<file path="config.mk">
export PLATFORM = asap7
export DESIGN_NAME = pattern_gen_core
export DESIGN_NICKNAME = d
export VERILOG_FILES = /design/src/rtl/pattern_gen_core.sv
export SDC_FILE = /design/constraint.sdc
export NUM_CORES = 1
export LEC_CHECK = 0
export ABC_CLOCK_PERIOD_IN_PS = 300
export BUFFER_PORTS_ARGS = -buffer_cell BUFx2_ASAP7_75t_R
export CORE_MARGIN = 1
export CORE_UTILIZATION = 40
export CORNER = BC
export CTS_BUF_LIST = BUFx8_ASAP7_75t_R
export DETAILED_ROUTE_END_ITERATION = 8
export GPL_TIMING_DRIVEN = 0
export HOLD_SLACK_MARGIN = 10.0
export SYNTH_ARGS = -nofsm -noshare
export SYNTH_HDL_FRONTEND = slang
export SYNTH_SLANG_ARGS = --single-unit
</file>
<file path="constraint.sdc">
# times in ps, capacitances in fF
create_clock -name clk -period 300 [get_ports clk]
set_clock_uncertainty 15 [all_clocks]
set_input_delay 45 -clock clk [delete_from_list [all_inputs] [get_ports clk]]
set_output_delay 45 -clock clk [all_outputs]
set_load 1 [all_outputs]
</file>
<file path="src/rtl/pattern_gen_core.sv">
// rtl/pattern_gen_core.sv - line/frame test-pattern generator on a valid/ready pixel stream
// Optional feature: define PATGEN_RAMP_SAT_EN for saturating ramp arithmetic (wraps otherwise).
module pattern_gen_core #(
  parameter int PIX_W       = 12,
  parameter int LINE_LEN    = 1290,
  parameter int FRAME_LINES = 1024
) (
  input  logic             clk,
  input  logic             rst,
  input  logic             f_sync,
  input  logic             sync,
  input  logic [2:0]       mode,
  input  logic [PIX_W-1:0] const_val,
  input  logic [1:0]       cb_log2,
  input  logic             cb_invert,
  input  logic [PIX_W-1:0] dx,
  input  logic [PIX_W-1:0] dy,
  input  logic             pix_ready,
  output logic             pix_valid,
  output logic [PIX_W-1:0] pix_data,
  output logic             pix_sol,
  output logic             pix_eol,
  output logic             pix_eof,
  output logic             busy,
  output logic             err_mode
);

  localparam int X_W = $clog2(LINE_LEN);
  localparam int Y_W = (FRAME_LINES > 1) ? $clog2(FRAME_LINES) : 1;
  localparam logic [X_W-1:0] X_LAST = X_W'(LINE_LEN - 1);
  localparam logic [Y_W-1:0] Y_LAST = Y_W'(FRAME_LINES - 1);

  localparam logic [1:0] S_IDLE   = 2'd0;
  localparam logic [1:0] S_START  = 2'd1;
  localparam logic [1:0] S_ACTIVE = 2'd2;
  localparam logic [1:0] S_WAIT   = 2'd3;

  localparam logic [2:0] M_GRAY  = 3'b001;
  localparam logic [2:0] M_CONST = 3'b010;
  localparam logic [2:0] M_CB    = 3'b011;
  localparam logic [2:0] M_RAMP  = 3'b100;

  // Ramp accumulation step: clamps at all-ones when saturation is enabled.
  function automatic logic [PIX_W-1:0] ramp_add(input logic [PIX_W-1:0] a, input logic [PIX_W-1:0] b);
`ifdef PATGEN_RAMP_SAT_EN
    logic [PIX_W:0] s;
    s = {1'b0, a} + {1'b0, b};
    return s[PIX_W] ? {PIX_W{1'b1}} : s[PIX_W-1:0];
`else
    return a + b;
`endif
  endfunction

  logic [1:0]       state_q, state_d;
  logic [X_W-1:0]   x_q, x_d;
  logic [Y_W-1:0]   y_q, y_d;
  logic [2:0]       mode_q, mode_d;
  logic [PIX_W-1:0] cval_q, cval_d;
  logic [1:0]       cb_log2_q, cb_log2_d;
  logic             cb_inv_q, cb_inv_d;
  logic [PIX_W-1:0] dx_q, dx_d;
  logic [PIX_W-1:0] dy_q, dy_d;
  logic [PIX_W-1:0] base_q, base_d;
  logic [PIX_W-1:0] acc_q, acc_d;
  logic             valid_q, valid_d;
  logic [PIX_W-1:0] data_q, data_d;
  logic             sol_q, sol_d;
  logic             eol_q, eol_d;
  logic             eof_q, eof_d;
  logic             err_q, err_d;

  logic             in_start;
  logic             xfer;
  logic [2:0]       c_mode;
  logic [PIX_W-1:0] c_cval;
  logic [1:0]       c_log2;
  logic             c_inv;
  logic             mode_ok;
  logic [X_W-1:0]   nx;
  logic [PIX_W-1:0] nramp;
  logic [PIX_W-1:0] gray_b;
  logic             cb_bit;
  logic [PIX_W-1:0] npix;

  assign in_start = (state_q == S_START);
  assign xfer     = valid_q & pix_ready;

  // Value of the next pixel to present: in START it is pixel 0 from the raw config inputs,
  // otherwise the pixel after the current one using the latched config.
  always_comb begin
    c_mode  = in_start ? mode      : mode_q;
    c_cval  = in_start ? const_val : cval_q;
    c_log2  = in_start ? cb_log2   : cb_log2_q;
    c_inv   = in_start ? cb_invert : cb_inv_q;
    mode_ok = (c_mode >= M_GRAY) && (c_mode <= M_RAMP);
    nx      = in_start ? '0 : x_q + X_W'(1);
    nramp   = in_start ? base_q : ramp_add(acc_q, dx_q);
    gray_b  = PIX_W'(nx);
    cb_bit  = ((((nx >> c_log2) ^ X_W'(y_q >> c_log2)) & X_W'(1)) != '0) ^ c_inv;
    case (c_mode)
      M_GRAY:  npix = gray_b ^ (gray_b >> 1);
      M_CONST: npix = c_cval;
      M_CB:    npix = {PIX_W{cb_bit}};
      M_RAMP:  npix = nramp;
      default: npix = '0;
    endcase
  end

  // Line/frame sequencing FSM and output-register next state.
  always_comb begin
    state_d   = state_q;
    x_d       = x_q;
    y_d       = y_q;
    mode_d    = mode_q;
    cval_d    = cval_q;
    cb_log2_d = cb_log2_q;
    cb_inv_d  = cb_inv_q;
    dx_d      = dx_q;
    dy_d      = dy_q;
    base_d    = base_q;
    acc_d     = acc_q;
    valid_d   = valid_q;
    data_d    = data_q;
    sol_d     = sol_q;
    eol_d     = eol_q;
    eof_d     = eof_q;
    err_d     = 1'b0;
    case (state_q)
      S_IDLE: begin
        if (f_sync && sync) begin
          state_d = S_START;
          y_d     = '0;
          base_d  = '0;
        end
      end
      S_START: begin
        mode_d    = mode;
        cval_d    = const_val;
        cb_log2_d = cb_log2;
        cb_inv_d  = cb_invert;
        dx_d      = dx;
        dy_d      = dy;
        x_d       = '0;
        if (!mode_ok) begin
          err_d   = 1'b1;
          state_d = S_IDLE;
        end else begin
          state_d = S_ACTIVE;
          valid_d = 1'b1;
          data_d  = npix;
          acc_d   = nramp;
          sol_d   = 1'b1;
          eol_d   = 1'b0;
          eof_d   = 1'b0;
        end
      end
      S_ACTIVE: begin
        if (xfer && (x_q == X_LAST)) begin
          valid_d = 1'b0;
          sol_d   = 1'b0;
          eol_d   = 1'b0;
          eof_d   = 1'b0;
          if (y_q == Y_LAST) begin
            state_d = S_IDLE;
          end else begin
            y_d     = y_q + Y_W'(1);
            base_d  = ramp_add(base_q, dy_q);
            state_d = sync ? S_START : S_WAIT;
          end
          if (f_sync && sync) begin
            state_d = S_START;
            y_d     = '0;
            base_d  = '0;
          end
        end else if (sync) begin
          // Mid-line sync abandons the line without emitting eol/eof.
          valid_d = 1'b0;
          sol_d   = 1'b0;
          eol_d   = 1'b0;
          eof_d   = 1'b0;
          state_d = S_START;
          if (f_sync) begin
            y_d    = '0;
            base_d = '0;
          end
        end else if (xfer) begin
          x_d    = nx;
          data_d = npix;
          acc_d  = nramp;
          sol_d  = 1'b0;
          eol_d  = (nx == X_LAST);
          eof_d  = (nx == X_LAST) && (y_q == Y_LAST);
        end
      end
      S_WAIT: begin
        if (sync) begin
          state_d = S_START;
          if (f_sync) begin
            y_d    = '0;
            base_d = '0;
          end
        end
      end
      default: state_d = S_IDLE;
    endcase
  end

  // State and output registers with asynchronous clear.
  always_ff @(posedge clk or posedge rst) begin
    if (rst) begin
      state_q   <= S_IDLE;
      x_q       <= '0;
      y_q       <= '0;
      mode_q    <= '0;
      cval_q    <= '0;
      cb_log2_q <= '0;
      cb_inv_q  <= 1'b0;
      dx_q      <= '0;
      dy_q      <= '0;
      base_q    <= '0;
      acc_q     <= '0;
      valid_q   <= 1'b0;
      data_q    <= '0;
      sol_q     <= 1'b0;
      eol_q     <= 1'b0;
      eof_q     <= 1'b0;
      err_q     <= 1'b0;
    end else begin
      state_q   <= state_d;
      x_q       <= x_d;
      y_q       <= y_d;
      mode_q    <= mode_d;
      cval_q    <= cval_d;
      cb_log2_q <= cb_log2_d;
      cb_inv_q  <= cb_inv_d;
      dx_q      <= dx_d;
      dy_q      <= dy_d;
      base_q    <= base_d;
      acc_q     <= acc_d;
      valid_q   <= valid_d;
      data_q    <= data_d;
      sol_q     <= sol_d;
      eol_q     <= eol_d;
      eof_q     <= eof_d;
      err_q     <= err_d;
    end
  end

  assign pix_valid = valid_q;
  assign pix_data  = data_q;
  assign pix_sol   = sol_q;
  assign pix_eol   = eol_q;
  assign pix_eof   = eof_q;
  assign busy      = (state_q != S_IDLE);
  assign err_mode  = err_q;

endmodule

</file>
==> results.yml <==
clock_network:
  cts_root_buffer: "BUFx8"
  htree_num_levels: 3
  cts_sinks: 106
  clkTransAtPathRegs_ps: 16
  clk_latency_ps: 44
  cts_tree: "built"
  clock_path_buffers: 2
  cts_buffers: 9
finish:
  n_antenna_cell: 0
  finish.utilization_pct: 49.7
  area_growth_pct: 21.4
  fill_cells: 1400
  drive_gt1_share_pct: 38.0
  nNetsFinal: 1038
drt:
  m3_length_um: 1130
  vias: 7816
  routedWlPerCell_um: 2.11
  first_pass_iters: 3
  routed_via_density: 7.04
  drc: 0
  antenna_left: 0
  wl_m4_um: 183
  drt_iter0_drc: 171
  drt_wl_total_um: 2340
  wl_m2_um: 980
placed_design:
  dp_hpwl_um: 1770
  gp_congestion: 0.578
  pre_cts_slack_ps: -25.5
  portBuffers: 64
floorplan:
  die_area_um2: 323
  rows: 58
  core_um2: 249
  ioPinCount: 65
  start_util_pct: 40.9
  dieWidth_um: 18.0
  dieHeight_um: 18.0
critical_path:
  cp_max_fo: 3
  critPathRequiredTime_ps: 314
  critical_path_class: "flip-flop to flip-flop"
  cp_cell_sequence: "NOR2x1 -> FAx1 -> MAJx2 -> OA221x2 -> OA21x2 -> OA211x2 -> OA222x2 -> OR3x1 -> XNOR2x2 -> NAND2x1 -> AO32x2"
  crit_path_top_delay_cell: "DFFASRHQNx1"
  cpPeakStageDelay_ps: 48
  start_kind: "flip-flop"
  worstSetupEndpointType: "flip-flop"
  critPathArrivalTime_ps: 316
  reg2reg_slack_ps: -2
power:
  p_total_mw: 3.51
  ir_drop_uv: 10100
  p_leak_nw: 68.0
  p_per_area_nw_per_um2: 28300
logic_synthesis:
  yosysSeqAreaShare_pct: 39.3
  ys_top_cells_by_count: "106 x DFFASRHQNx1, 70 x AO21x1, 67 x INVx1"
  synth_area_leaders: "DFFASRHQNx1 39%, OA21x2 6.1%, AO21x1 6.0%"
  synth_area_um2: 102
  synth_async_sr_flop_share_pct: 100
  ys_warn_count: 1
  synth_top_area_share_pct: 39.3
  synth_cell_types: 46
  yosysMostFrequentCell: "DFFASRHQNx1"
  postSynthCellCount: 734
  ys.flop_type: "DFFASRHQNx1"
  syn_avg_cell_area_um2: 0.139
  ys_ff_latch: 106
  yosys.area.top_type: "DFFASRHQNx1"
grt:
  grt_overflow: 0
  grt_max_degree: 37
  grt_use_total_pct: 8.83
  grt_pass1_wl_um: 3650
  grt_pass1_vias: 7050
timing:
  period_share_pct: 101
  relSlewSlack_pct: 72.5
  period_needed_ps: 302
  rsz0062_at_grt: "yes"
  setup_viol: 2
  hold-worst-slack_ps: 10.2
  worst_slew_pin_slew_ps: 88.0
  clock.fmax_ghz: 3.31
  drv_slew: 0
  hold_violations: 0
  worst_slack_ps: -1.78
status:
  violations: "setup timing"
  status: "finished, violations left"
job:
  drv_cap: 0
worst_hold_path:
  worstHoldPathType: "primary input to asynchronous set/reset pin"
placed cells by master (no fill, tap or decap), types with 3 or more instances in the layout:
| master | netlist | final |
|---|---|---|
| INVx3 | 1 | 4 |
| OAI21x1 | 27 | 27 |
| AND5x1 | 5 | 5 |
| OA211x2 | 5 | 5 |
| NOR3x1 | 4 | 4 |
| MAJx2 | 12 | 12 |
| AOI211x1 | 5 | 5 |
| OR4x1 | 13 | 13 |
| OA31x2 | 3 | 3 |
| AND3x1 | 43 | 42 |
| AND2x2 | 29 | 28 |
| XNOR2x2 | 24 | 24 |
| BUFx2 | 31 | 131 |
| AO32x1 | 6 | 6 |
| AOI21x1 | 15 | 15 |
| BUFx16f | 0 | 3 |
| XOR2x2 | 12 | 12 |
| BUFx3 | 5 | 39 |
| NAND2x1 | 41 | 39 |
| AO221x1 | 7 | 7 |
| AND4x1 | 11 | 11 |
| AO21x1 | 70 | 70 |
| AO22x1 | 4 | 4 |
| INVx1 | 67 | 65 |
| NOR2x1 | 36 | 36 |
| TIEHIx1 | 1 | 106 |
| OAI22x1 | 4 | 4 |
| OA22x2 | 5 | 5 |
| BUFx8 | 0 | 9 |
| DFFASRHQNx1 | 106 | 106 |
| OA21x2 | 61 | 61 |
| OR2x2 | 16 | 15 |
| BUFx4f | 0 | 3 |
| OR3x1 | 39 | 39 |
| INVx2 | 0 | 5 |
logic make-up after synthesis:
family	count (synthesis)	synth area share, %
compound gates	224	24.7
xor+xnor	38	6.00
fa+ha+maj	14	1.94
buf+inv	108	6.11
flops	106	39.3
other cells	1	0.0428
simple gates	243	21.9
stage by stage:
stage / std cells / TNS, ps / instance area, um2
global route: 1110 / -17.4 / 124
CTS: 1094 / -15.6 / 122
global placement: 1019 / -3518 / 115
floorplan: 839 / -3.64 / 107
detailed placement: 1022 / -566 / 116
finish: 1110 / -1.84 / 124
final timing paths:
| path | startpoint | to | cells after the start |
|---|---|---|---|
| max | dx_q[0] | pix_data[10] | 11 |
| max in group asynchronous | rst | dx_q[10] | 5 |
| min reg2reg | y_q[8] | y_q[8] | 1 |
| min | rst | pix_eof | 3 |
| max reg2reg | dx_q[0] | pix_data[10] | 11 |
| min in group clk | dx[8] | dx_q[8] | 3 |
registers in the layout (all words and copies together), names as in the netlist, 2 cells and up:
register and count:
base_q 12, state_q 2, dx_q 12, pix_data 12, y_q 10, x_q 11
dy_q 12, cb_log2_q 2, acc_q 12, mode_q 3, cval_q 12
layout make-up:
type                            instances  area [um2]  area share (%)
Clock inverter                          7       0.452           0.365
Tap cell                              116        3.38            2.73
Clock buffer                            9        1.57            1.27
Buffer                                 39        3.28            2.65
Inverter                               68        3.06            2.47
Tie cell                              106        4.64            3.74
Multi-Input combinational cell        519        56.0            45.2
Sequential cell                       106        40.2            32.4
Timing Repair Buffer                  140        11.4            9.18
metal layers:
layer / share of wire, % / vias to the layer above / global-route usage [%]
M1: - / 2963 / -
M2: 42 / 4456 / 22.4
M3: 48 / 360 / 17.4
M4: 7.8 / 37 / 1.50
M5: 1.9 / 0 / 2.00
M6: 0 / 0 / 0
M7: 0 / - / 0
worst max-delay path, delay by kind of cell, from the launching register on:
family / cells / cell delay (ps)
and+or+nand+nor: 3 / 42
xor gates and xnor gates: 1 / 22
adders and majority gates: 2 / 46
DFF: 1 / 48
AOI/OAI and AO/OA: 5 / 112
power breakdown:
| part | switching (mW) | internal [mW] |
|---|---|---|
| combinational | 1.10 | 1.16 |
| sequential | 0.171 | 0.741 |
| clock | 0.189 | 0.146 |
repair_timing:
action | 4_1_cts | 5_1_grt
pin swaps | 13 | 11
gates resized for setup | 7 | 11
setup buffers | 17 | 13
endpoints found under the setup margin | 45 | 42
hold buffers | 39 | 3
cloned | 0 | 1
hold endpoints to repair | 49 | 3
Power figures use the tool's default switching activity.
